<file path="config.mk">
export PLATFORM = ihp-sg13g2
export DESIGN_NAME = seg7_scan_display
export DESIGN_NICKNAME = d
export VERILOG_FILES = /design/src/rtl/seg7_scan_display.sv
export SDC_FILE = /design/constraint.sdc
export NUM_CORES = 1
export LEC_CHECK = 0
export BUFFER_PORTS_ARGS = -buffer_cell sg13g2_buf_2
export CAP_MARGIN = 20
export CORE_ASPECT_RATIO = 0.8
export CORE_MARGIN = 20
export CORE_UTILIZATION = 61
export CTS_CLUSTER_DIAMETER = 50
export DETAILED_ROUTE_END_ITERATION = 12
export GPL_ROUTABILITY_DRIVEN = 0
export PLACE_DENSITY = 0.89
export SYNTH_ARGS = -nofsm -noshare
export SYNTH_HDL_FRONTEND = slang
export SYNTH_SLANG_ARGS = --single-unit
</file>
<file path="constraint.sdc">
create_clock -name clk -period 3 [get_ports clk]
set_clock_uncertainty 0.2 [all_clocks]
set_input_delay 0.6 -clock clk [delete_from_list [all_inputs] [get_ports clk]]
set_output_delay 0.6 -clock clk [all_outputs]
set_load 0.1 [all_outputs]
</file>
<file path="src/rtl/seg7_scan_display.sv">
// Display back-end: signed 6-bit result -> iterative double-dabble BCD ->
// time-multiplexed sign/tens/units on a 4-digit common-anode 7-segment display.
//
// state   | meaning
// IDLE    | waiting for value_valid, busy low
// CONVERT | one double-dabble step per cycle, six steps total
// LOAD    | sign/tens/units copied to display registers in one cycle
module seg7_scan_display #(
  parameter int unsigned REFRESH_DIV    = 100000,
  parameter int unsigned SEG_ACTIVE_LOW = 1,
  parameter int unsigned AN_ACTIVE_LOW  = 1
) (
  input  logic       clk,
  input  logic       rst,
  input  logic [5:0] value,
  input  logic       value_valid,
  output logic       busy,
  output logic [6:0] segm,
  output logic [3:0] transistor
);

  localparam int unsigned CW = (REFRESH_DIV > 2) ? $clog2(REFRESH_DIV) : 1;
  localparam logic [CW-1:0] SCAN_RELOAD = CW'(REFRESH_DIV - 1);

  localparam logic [6:0] GLYPH_BLANK = 7'b1111111;
  localparam logic [6:0] GLYPH_DASH  = 7'b0111111;

  localparam logic [6:0] SEG_OFF = (SEG_ACTIVE_LOW != 0) ? 7'h7F : 7'h00;
  localparam logic [3:0] AN_OFF  = (AN_ACTIVE_LOW != 0) ? 4'hF : 4'h0;

  localparam logic [2:0] LAST_STEP = 3'd5;

  typedef enum logic [1:0] {
    IDLE    = 2'd0,
    CONVERT = 2'd1,
    LOAD    = 2'd2
  } state_t;

  state_t      state;
  logic [5:0]  mag;
  logic [7:0]  bcd;
  logic [7:0]  bcd_adj;
  logic [2:0]  step_cnt;
  logic        neg;
  logic [5:0]  value_abs;

  logic [6:0]  disp3;
  logic [6:0]  disp1;
  logic [6:0]  disp0;

  logic [CW-1:0] scan_cnt;
  logic [1:0]    scan_idx;
  logic [6:0]    glyph_sel;
  logic [3:0]    enable_onehot;

  // Active-low glyph patterns {g,f,e,d,c,b,a}; polarity is applied at the pins.
  function automatic logic [6:0] glyph(input logic [3:0] digit);
    logic [6:0] g;
    g = GLYPH_BLANK;
    case (digit)
      4'd0: g = 7'b1000000;
      4'd1: g = 7'b1111001;
      4'd2: g = 7'b0100100;
      4'd3: g = 7'b0110000;
      4'd4: g = 7'b0011001;
      4'd5: g = 7'b0010010;
      4'd6: g = 7'b0000010;
      4'd7: g = 7'b1111000;
      4'd8: g = 7'b0000000;
      4'd9: g = 7'b0010000;
      default: g = GLYPH_BLANK;
    endcase
    return g;
  endfunction

  // -32 maps to 6'b100000, which is +32 read as unsigned, so no extra bit is needed.
  always_comb begin
    value_abs = value;
    if (value[5]) begin
      value_abs = ~value + 6'd1;
    end
  end

  always_comb begin
    bcd_adj = bcd;
    if (bcd[3:0] >= 4'd5) begin
      bcd_adj[3:0] = bcd[3:0] + 4'd3;
    end
    if (bcd[7:4] >= 4'd5) begin
      bcd_adj[7:4] = bcd[7:4] + 4'd3;
    end
  end

  always_ff @(posedge clk) begin
    if (rst) begin
      state    <= IDLE;
      busy     <= 1'b0;
      mag      <= '0;
      bcd      <= '0;
      step_cnt <= '0;
      neg      <= 1'b0;
      disp3    <= GLYPH_BLANK;
      disp1    <= GLYPH_BLANK;
      disp0    <= GLYPH_BLANK;
    end else begin
      case (state)
        IDLE: begin
          if (value_valid) begin
            neg      <= value[5];
            mag      <= value_abs;
            bcd      <= '0;
            step_cnt <= '0;
            busy     <= 1'b1;
            state    <= CONVERT;
          end
        end
        CONVERT: begin
          // Magnitude never exceeds 32, so the tens nibble's MSB is always zero.
          bcd      <= 8'({bcd_adj, mag[5]});
          mag      <= {mag[4:0], 1'b0};
          step_cnt <= step_cnt + 3'd1;
          if (step_cnt == LAST_STEP) begin
            state <= LOAD;
          end
        end
        LOAD: begin
          disp3 <= neg ? GLYPH_DASH : GLYPH_BLANK;
          disp1 <= (bcd[7:4] == 4'd0) ? GLYPH_BLANK : glyph(bcd[7:4]);
          disp0 <= glyph(bcd[3:0]);
          busy  <= 1'b0;
          state <= IDLE;
        end
        default: begin
          busy  <= 1'b0;
          state <= IDLE;
        end
      endcase
    end
  end

  // Scan timer counts down and advances the digit on terminal count.
  always_ff @(posedge clk) begin
    if (rst) begin
      scan_cnt <= SCAN_RELOAD;
      scan_idx <= 2'd0;
    end else if (scan_cnt == '0) begin
      scan_cnt <= SCAN_RELOAD;
      scan_idx <= scan_idx + 2'd1;
    end else begin
      scan_cnt <= scan_cnt - 1'b1;
    end
  end

  always_comb begin
    glyph_sel = GLYPH_BLANK;
    case (scan_idx)
      2'd0: glyph_sel = disp0;
      2'd1: glyph_sel = disp1;
      2'd2: glyph_sel = GLYPH_BLANK;
      2'd3: glyph_sel = disp3;
      default: glyph_sel = GLYPH_BLANK;
    endcase
  end

  assign enable_onehot = 4'b0001 << scan_idx;

  // Enable and segment pins switch on the same edge; no blanking gap.
  always_ff @(posedge clk) begin
    if (rst) begin
      segm       <= SEG_OFF;
      transistor <= AN_OFF;
    end else begin
      segm       <= (SEG_ACTIVE_LOW != 0) ? glyph_sel : ~glyph_sel;
      transistor <= (AN_ACTIVE_LOW != 0) ? ~enable_onehot : enable_onehot;
    end
  end

endmodule
</file>
==> results.json, run 1 <==
{
  "setup_viol": 0,
  "cts_buffers": 17,
  "fin_crit_ns": 1.760,
  "cts_tree": "done",
  "rr_startpoint": "state[0]",
  "ir_drop_v": 0.002482,
  "yosys-top-cells-area": "dfrbpq_1, o21ai_1, nand2_1",
  "wl_metal2_um": 5709,
  "status": "complete, but fails checks",
  "hold_depth": 2,
  "vias_per_cell": 5.760,
  "overflow": 0,
  "wl_metal3_um": 4322,
  "grt_max_degree": 17,
  "cts_root_buffer": "buf_4",
  "cts_hold_buf": 0,
  "ys_seq_elements": 73,
  "worst-path-buf-inv": 2,
  "cts_setup_buffers": 0,
  "synth.avg_cell_area_um2": 16.71,
  "rsz0062_at_grt": "no",
  "grt_pass1_vias": 2844,
  "power_density_nw_per_um2": 266.8,
  "path_delay_family": "compound AO/OA/AOI/OAI gates",
  "dieArea_um2": 20370,
  "num_rows": 23,
  "worstPathMaxFanout": 8,
  "antenna_found_initial": 0,
  "holdCritPathClass": "flop to flop",
  "ioPinCount": 21,
  "drive_gt1_share_pct": 8.184,
  "fill_cells": 425,
  "hpwl_um": 7810,
  "yosysSeqAreaShare_pct": 55.75,
  "drv_cap": 0,
  "hold_ws_ns": 0.09132,
  "cp_cell_sequence": "buf_1 > nor2_1 > or2_1 > buf_1 > a22oi_1 > nor2b_1 > a22oi_1 > a21oi_1",
  "area_delta_synth_final_pct": 17.31,
  "syn_inst": 384,
  "drv_fanout": 1,
  "final_max_slew_viol_count": 0,
  "clock-sinks": 73,
  "netlist-cell-type-count": 31,
  "fin_crit_sh_pct": 58.66,
  "die_w_um": 154.7,
  "clk_pin_slew_ns": 0.03,
  "wl_metal4_um": 372,
  "grt_pass1_wl_um": 17230,
  "insertion_delay_ns": 0.33,
  "yosys_warnings": 1,
  "diodes": 0,
  "die_h_um": 131.7,
  "worstSetupEndpointType": "flop",
  "clockBufferDepth": 2,
  "hold_start": "disp0[2]",
  "holdPathEnd": "segm[2]",
  "rrSetupSlack_ns": 1.24,
  "fin_tns_setup_ns": 0,
  "r2r_cells": 8,
  "max_freq_mhz": 568.3,
  "place_ws_ns": 1.041,
  "drt_iter0_drc": 224,
  "setup_ws_ns": 1.240,
  "routedWlPerCell_um": 20.79,
  "violations": "max-fanout violations",
  "critical_path_arrival_ns": 1.76,
  "n_tap_cell": 0,
  "utilization_pct": 75.78,
  "p_leak_uw": 0.1914,
  "path_class": "flop to flop",
  "cts_resized": 0,
  "cts.htree.levels": 4,
  "gr-usage-all-layers_pct": 7.318,
  "portBuffers": 20,
  "cp_slowest_cell": "a22oi_1",
  "start_util_pct": 64.60,
  "start_kind": "flop",
  "max_stage_delay_ns": 0.27,
  "critical_path_required_ns": 3.00,
  "routed.top_layer": "Metal5",
  "fin_nets": 505,
  "vias": 2886,
  "synth_top_area_share_pct": 55.75,
  "synth_area_leader_cell": "dfrbpq_1",
  "ant_nets": 0,
  "wirelength_um": 10420,
  "drc": 0,
  "final_hold_viol_count": 0,
  "synthesis.area_um2": 6416,
  "final_cell_mix": "dfrbpq_1, tiehi, nand2_1",
  "tightest_slew_ns": 0.4803,
  "firstDrtPassIters": 4,
  "core_area_um2": 9932,
  "slew_headroom_pct": 80.84
}
flip-flops by register name, summed over array words and instances, names as in the netlist, named ones only:
name and flops:
disp3 1, state 2, mag 6, bcd 8
busy 1, scan_idx 2, neg 1, segm 7
disp1 7, disp0 7, step_cnt 3, scan_cnt 17
transistor 4
layer usage:
metal	GRT usage [%]	up-vias
Metal1	-	1521
Metal2	19.35	1280
Metal3	10.92	80
Metal4	0	5
Metal5	0	-
worst max-delay path by stage:
stage | start | endpoint | slack, ns | cells past startpoint
final | state[0] | flop | 1.24 | 8
after global routing | state[0] | flop | 1.08 | 8
after CTS | state[0] | flop | 1.26 | 8
after detailed placement | value_valid | flop | 1.04 | 8
after global placement | value_valid | flop | 1.11 | 8
after floorplan | value_valid | flop | 1.29 | 8
synthesized netlist by cell type:
master,count
dfrbpq_1,73
nand2_1,39
o21ai_1,37
nor2_1,34
a21oi_1,31
inv_1,23
nand2b_1,20
a22oi_1,15
buf_1,15
nor3_1,14
nor2b_1,13
or2_1,10
nand3_1,7
xnor2_1,7
a221oi_1,5
xor2_1,5
a21o_1,4
buf_2,4
nand3b_1,4
or3_1,4
and2_1,3
nand4_1,3
nor4_1,3
nor4_2,3
or4_1,2
and3_1,1
buf_4,1
buf_8,1
mux2_1,1
nor3_2,1
tiehi,1
power by group:
group	total (uW)	switching (uW)	internal, uW
Sequential	1270	6.95	1260
Combinational	70.4	49.0	21.4
Clock	667	258	408
logic make-up (layout without fill, tap and decap cells):
group	after synthesis	count (layout)	synth area share [%]
flops	73	73	55.75
buf+inv	44	89	4.808
simple gates	161	161	22.26
other cells	1	73	0.1131
mux	1	1	0.2828
xor+xnor	12	12	2.715
compound gates	92	92	14.08
through the flow:
step / instance area, um^2 / cells / power (uW)
2_1_floorplan: 6938 / 456 / 1333
3_3_place_gp: 7096 / 477 / 1347
3_5_place_dp: 7096 / 477 / 1350
4_1_cts: 7526 / 501 / 2017
5_1_grt: 7526 / 501 / 2067
6_report: 7526 / 501 / 2008
layout make-up:
class | count | area [um^2] | share of cell area [%]
Clock buffer | 17 | 391.9 | 5.207
Clock inverter | 7 | 38.10 | 0.5063
Inverter | 23 | 125.2 | 1.663
Multi-Input combinational cell | 266 | 2524 | 33.53
Sequential cell | 73 | 3576 | 47.52
Tie cell | 73 | 529.8 | 7.040
Timing Repair Buffer | 42 | 341.1 | 4.532
tightest hold or removal path, stage by stage, from the launching register on:
cell	delay (ns)
dfrbpq_1	0.18
inv_1	0.03
a22oi_1	0.05
(Power assumes the default switching activity.)
==> run 2: changes to the inputs <==
- ABC_AREA: default -> 1
- CORE_UTILIZATION: 61 -> 54
- PLACE_DENSITY: 0.89 -> 0.84
- clock period: 3 -> 1.6 ns (I/O delays scaled with it)
==> run 2 against run 1 <==
Compared with the run above:
- the flow finishes with violations (max-fanout violations, negative setup slack)
- first-iteration DRC count fell by 7.6%
- synthesized cell count is 1.8% lower
- combinational power is 110% higher
- sequential power grew 88%
- hold slack lost 0.075 ns
- die area grew 5.7%
- via count down 0.59%
- highest routed layer is now Metal4
==> results.json, run 2 <==
{
  "die_w_um": 159.2,
  "layoutNonFillerInstCount": 532,
  "p_comb_share_pct": 3.8,
  "ant_nets": 0,
  "drc": 0,
  "die_h_um": 135.3,
  "cts_buffers": 17,
  "reg_top3": "scan_cnt: 17 flops, bcd: 8 flops",
  "critical_path_arrival_ns": 1.68,
  "fin_nets": 528,
  "overflow": 0,
  "worstPathMaxFanout": 7,
  "grt_use_metal3_pct": 10.71,
  "syn_inst": 377,
  "groute.layer.metal2.usage_pct": 16.83,
  "hpwl_um": 7749,
  "cts_root_buffer": "buf_4",
  "synth_compound_area_share_pct": 14.46,
  "final_cell_area_um2": 7651,
  "core_area_um2": 10760,
  "r2r-end": "scan_cnt[11]",
  "place_inst": 489,
  "setup_viol": 18,
  "yosys.area_share.xor_xnor_pct": 1.893,
  "antenna_found_initial": 0,
  "drive_gt1_share_pct": 12.59,
  "netlist-cell-type-count": 24,
  "drv_fanout": 1,
  "rsz0062_at_grt": "yes",
  "yosys_warnings": 1,
  "fill_cells": 480,
  "top_usage_layer": "Metal2",
  "max_freq_mhz": 602.1,
  "drv_cap": 0,
  "synth_ff_type": "dfrbpq_1",
  "synth_commonest_cells": "dfrbpq_1, inv_1, o21ai_1",
  "wirelength_um": 10110,
  "grt_max_degree": 17,
  "power.internal_uw": 3240,
  "holdCritPathClass": "input pin to flop",
  "yosysSeqAreaShare_pct": 58.30,
  "firstDrtPassIters": 4,
  "slew_headroom_pct": 89.58,
  "seqPwrFrac_pct": 62.0,
  "portBuffers": 20,
  "critical_path_required_ns": 1.61,
  "cts.htree.levels": 4,
  "synth_comb_area_leader": "simple AND/OR/NAND/NOR gates",
  "synth_most_common_cell": "dfrbpq_1",
  "vias_per_cell": 5.393,
  "final_max_slew_viol_count": 0,
  "rrSetupSlack_ns": -0.06,
  "use_metal4_pct": 0.06592,
  "largest_register": "scan_cnt",
  "swShare_pct": 15.93,
  "tightest_slew_ns": 0.2612,
  "ys_seq_elements": 73,
  "placed_area_um2": 6998,
  "final_hold_viol_count": 0,
  "final_common_cell": "tiehi",
  "clock-sinks": 73,
  "ir_drop_v": 0.005471,
  "drt_iter0_drc": 207,
  "num_rows": 24,
  "setup_ws_ns": -0.06088,
  "path_class": "flop to flop",
  "insertion_delay_ns": 0.34,
  "muxShareOfSynthArea_pct": 0,
  "vias": 2869,
  "start_kind": "flop",
  "clockPowerShare_pct": 34.3,
  "hold_ws_ns": 0.01606,
  "ioPinCount": 21,
  "dieArea_um2": 21540,
  "r2r_cells": 10,
  "grt_pass1_wl_um": 16550,
  "gr-usage-all-layers_pct": 6.687,
  "p_leak_uw": 0.2410,
  "n_tap_cell": 0,
  "final_cell_mix": "tiehi, dfrbpq_1, inv_1",
  "synth_area_leader_cell": "dfrbpq_1",
  "cts_tree": "done",
  "fin_crit_sh_pct": 103.8,
  "yosys-top-cells-area": "dfrbpq_1, o21ai_1, nor2_1",
  "clk_pin_slew_ns": 0.04,
  "violations": "max-fanout violations, negative setup slack",
  "p_total_uw": 3854,
  "area_delta_synth_final_pct": 24.73,
  "start_util_pct": 57.03,
  "crit_end": "scan_cnt[11]",
  "power_density_nw_per_um2": 503.7,
  "synth_top_area_share_pct": 58.30,
  "rr_startpoint": "scan_cnt[1]",
  "routedWlPerCell_um": 18.99,
  "status": "complete, but fails checks",
  "largest_reg_flops": 17,
  "fin_crit_ns": 1.661,
  "diodes": 0,
  "crit_path_start": "scan_cnt[1]",
  "fin_tns_setup_ns": -0.7627,
  "post_synth_and_or_nand_nor_area_fraction_pct": 19.49,
  "synthesis.area_um2": 6134,
  "worstSetupEndpointType": "flop",
  "synth.avg_cell_area_um2": 16.27,
  "grt_pass1_vias": 2871,
  "power.switching_uw": 613.8,
  "clockBufferDepth": 2
}
==> run 2: cell types whose count changed in the layout (fill, tap and decap cells not counted), moves of 5 or more <==
| cell | change |
|---|---|
| buf_1 | +21 |
| nor2_2 | +10 |
| nor2b_1 | -10 |
| o21ai_1 | +9 |
| a221oi_1 | -5 |
| inv_1 | +27 |
| or2_1 | -10 |
| nor3_1 | -12 |
| nand2b_1 | -9 |
| nand3_1 | +15 |
| nand4_1 | +5 |
==> run 2: kinds of logic after synthesis <==
| logic type | Yosys count |
|---|---|
| DFF | 73 |
| xor gates and xnor gates | 8 |
| other | 1 |
| buffers and inverters | 61 |
| AOI/OAI and AO/OA | 94 |
| and+or+nand+nor | 140 |
==> run 2: repair_timing <==
item	4_1_cts	5_1_grt
gates resized for setup	7	9
setup endpoints to repair	17	26
hold buffers	2	0
pin swaps	0	4
endpoints found under the hold margin	3	0
setup buffers	2	7
==> run 2: final cells by class <==
type                       count  area (um^2)  area share, %
clock buffer                  25        450.0          5.881
clock inverter                 7        38.10         0.4980
inverter                      50        272.2          3.557
multi-input combinational    242         2263          29.57
sequential                    73         3580          46.79
tie                           73        529.8          6.924
timing repair buffer          62        518.9          6.782
==> run 2: metal layers <==
metal,wire length [um],part of all wire [%],vias up
Metal1,-,-,1537
Metal2,5290,52,1261
Metal3,4492,44,71
Metal4,321,3.2,0
Metal5,0,0,-
==> run 2: worst min path at each step <==
stage | to | slack [ns] | depth (start not counted) | start
6_report | busy | 0.02 | 3 | value_valid
5_1_grt | busy | 0.01 | 3 | value_valid
4_1_cts | busy | 0.005 | 3 | value_valid
3_5_place_dp | bcd[0] | 0.09 | 2 | mag[5]
3_3_place_gp | disp3[6] | 0.08 | 1 | neg
2_1_floorplan | disp3[6] | 0.06 | 1 | neg
==> run 2: through the flow <==
| step | util [%] | setup WS, ns |
|---|---|---|
| final | 71.14 | -0.06088 |
| after global placement | 65.06 | 0.02462 |
| after detailed placement | 65.06 | -0.07104 |
| after CTS | 70.33 | -0.05310 |
| after floorplan | - | -0.2918 |
| after global routing | 71.14 | -0.2445 |
==> run 2: critical path, stage by stage, from the launching register on <==
cell and delay [ns]:
dfrbpq_2 0.19, nor2_2 0.06, nand4_1 0.14, nor3_2 0.10, nand4_1 0.16, nor3_2 0.11
nand3_1 0.14, nor3_2 0.14, nand2_2 0.12, nand2_2 0.13, nor2_2 0.05
==> run 2: power groups by stage <==
| stage | clock, uW | combinational (uW) | sequential, uW |
|---|---|---|---|
| global route | 1420 | 161 | 2390 |
| global placement | 0 | 129 | 2410 |
| CTS | 1350 | 139 | 2390 |
| floorplan | 0 | 82.1 | 2420 |
| detailed placement | 0 | 134 | 2410 |
| finish | 1320 | 145 | 2390 |
==> run 3: changes to the inputs <==
- ABC_AREA: 1 -> default
- CTS_CLUSTER_SIZE: default -> 7
==> run 3 against run 2 <==
Compared with the run above:
- the run ends with max-fanout violations unresolved
- cell count fell by 2.8%
- clock-buffer cell count down 8
- utilization is 4.2 points lower
- wire length is essentially flat
- critical path depth shrank 2
- hold slack better by 0.035 ns
- sequential share of layout area down 0.26 points
- total power decreased by 2.5%
- cell area increased by 0.45%
- worst setup slack better by 0.19 ns
- critical path type is now input pin to flop
- critical endpoint is now mag[4]
==> results.json, run 3 (synthesis gave the netlist of run 1 again) <==
{
  "status": "complete, but fails checks",
  "violations": "max-fanout violations",
  "critical_path_required_ns": 1.61,
  "final_hold_viol_count": 0,
  "vias_per_cell": 5.544,
  "setup_ws_ns": 0.1256,
  "path_delay_family": "buffers and inverters",
  "max_stage_delay_ns": 0.36,
  "wl_metal3_um": 4194,
  "tightest_slew_ns": 0.4723,
  "clock-sinks": 73,
  "cp_cell_sequence": "dlygate4sd3_1 > buf_2 > nor4_1 > nor2b_1 > xnor2_1 > a221oi_1 > a21oi_1 > nor2_1",
  "fill_cells": 530,
  "die_h_um": 137.5,
  "fin_crit_ns": 1.474,
  "place_ws_ns": 0.02773,
  "p_comb_share_pct": 3.7,
  "num_rows": 25,
  "critical_path_arrival_ns": 1.48,
  "reg_top3": "scan_cnt: 17 flops, bcd: 8 flops",
  "fin_nets": 521,
  "clk_pin_slew_ns": 0.03,
  "die_w_um": 161.9,
  "hpwl_um": 7704,
  "ioPinCount": 21,
  "wl_metal4_um": 418,
  "wirelength_um": 10110,
  "routedWlPerCell_um": 19.56,
  "path_depth": 8,
  "clockPowerShare_pct": 32.9,
  "largest_reg_flops": 17,
  "power_density_nw_per_um2": 488.9,
  "final_cell_mix": "dfrbpq_1, tiehi, nand2_1",
  "cts_buffers": 17,
  "final_max_slew_viol_count": 0,
  "start_util_pct": 55.91,
  "vias": 2866,
  "path_class": "input pin to flop",
  "cts.htree.levels": 4,
  "drc": 0,
  "slew_headroom_pct": 81.17,
  "r2r_cells": 8,
  "max_freq_mhz": 678.2,
  "largest_register": "scan_cnt",
  "utilization_pct": 66.97,
  "power.switching_uw": 574.9,
  "placed_area_um2": 7165,
  "worstSetupEndpointType": "flop",
  "wl_metal2_um": 5499,
  "core_area_um2": 11480,
  "final_cell_area_um2": 7686,
  "cts_root_buffer": "buf_4",
  "drive_gt1_share_pct": 8.511,
  "firstDrtPassIters": 4,
  "setup_viol": 0,
  "n_tap_cell": 0,
  "drv_fanout": 1,
  "gr-usage-all-layers_pct": 6.302,
  "seqPwrFrac_pct": 63.4,
  "grt_pass1_vias": 2852,
  "grt_max_degree": 17,
  "cp_slowest_cell": "dlygate4sd3_1",
  "worst-path-buf-inv": 2,
  "dieArea_um2": 22250,
  "overflow": 0,
  "area_delta_synth_final_pct": 19.80,
  "fin_crit_sh_pct": 92.15,
  "hold_depth": 4,
  "power.internal_uw": 3182,
  "clockBufferDepth": 2,
  "grt_pass1_wl_um": 16350,
  "drt_iter0_drc": 187,
  "ant_nets": 0,
  "worstPathMaxFanout": 5,
  "p_leak_uw": 0.2839,
  "cts_tree": "done",
  "diodes": 0,
  "holdCritPathClass": "input pin to flop",
  "portBuffers": 20,
  "insertion_delay_ns": 0.33,
  "swShare_pct": 15.30,
  "ir_drop_v": 0.004591,
  "antenna_found_initial": 0,
  "drv_cap": 0,
  "start_kind": "input pin"
}
==> run 3: final timing paths <==
check / from / end / slack [ns]
hold reg to reg: busy / busy / 0.09
hold / removal: value[4] / mag[5] / 0.05
setup reg to reg: state[0] / flop / 0.13
setup / recovery: value[0] / mag[4] / 0.13
==> run 3: repair_timing <==
| action | 4_1_cts | 5_1_grt |
|---|---|---|
| endpoints found under the hold margin | 5 | 0 |
| setup buffers | 0 | 3 |
| hold buffers | 4 | 0 |
| endpoints found under the setup margin | 0 | 2 |
| gates resized for setup | 0 | 1 |
==> run 3: metal layers <==
layer,up-vias,share of wire [%],track usage [%]
Metal2,1240,54,16.26
Metal3,78,41,9.624
Metal1,1548,-,-
Metal5,-,0,0
Metal4,0,4.1,0.08060
==> run 3: worst reg2reg max path: cells and delay by family (launching register included) <==
| family | cells | stage delay, ns |
|---|---|---|
| AOI/OAI and AO/OA | 3 | 0.37 |
| buffers and inverters | 2 | 0.25 |
| DFF | 1 | 0.23 |
| and+or+nand+nor | 3 | 0.29 |
==> run 3: final cells by class <==
type | count | area (um^2) | share of cell area, %
clock inverters | 7 | 38.10 | 0.4958
multi-input cells | 266 | 2527 | 32.88
flip-flops and latches | 73 | 3576 | 46.53
clock buffers | 17 | 391.9 | 5.099
tie cells | 73 | 529.8 | 6.893
inverters | 23 | 125.2 | 1.629
repair buffers | 58 | 497.1 | 6.468
==> run 3: power by group through the flow <==
| stage | Combinational (uW) | Sequential [uW] | Clock [uW] |
|---|---|---|---|
| global route | 153 | 2380 | 1330 |
| global placement | 123 | 2400 | 0 |
| floorplan | 86.9 | 2410 | 0 |
| finish | 137 | 2380 | 1240 |
| detailed placement | 126 | 2410 | 0 |
| CTS | 133 | 2380 | 1260 |
==> run 3: per-stage QoR <==
step | hold WS (ns) | std cells | total power, uW | TNS [ns]
floorplan | 0.06344 | 456 | 2499 | 0
global placement | 0.07699 | 486 | 2526 | 0
detailed placement | 0.08791 | 486 | 2532 | 0
CTS | 0.04372 | 514 | 3780 | 0
global route | 0.03403 | 517 | 3864 | -0.009271
finish | 0.05108 | 517 | 3757 | 0
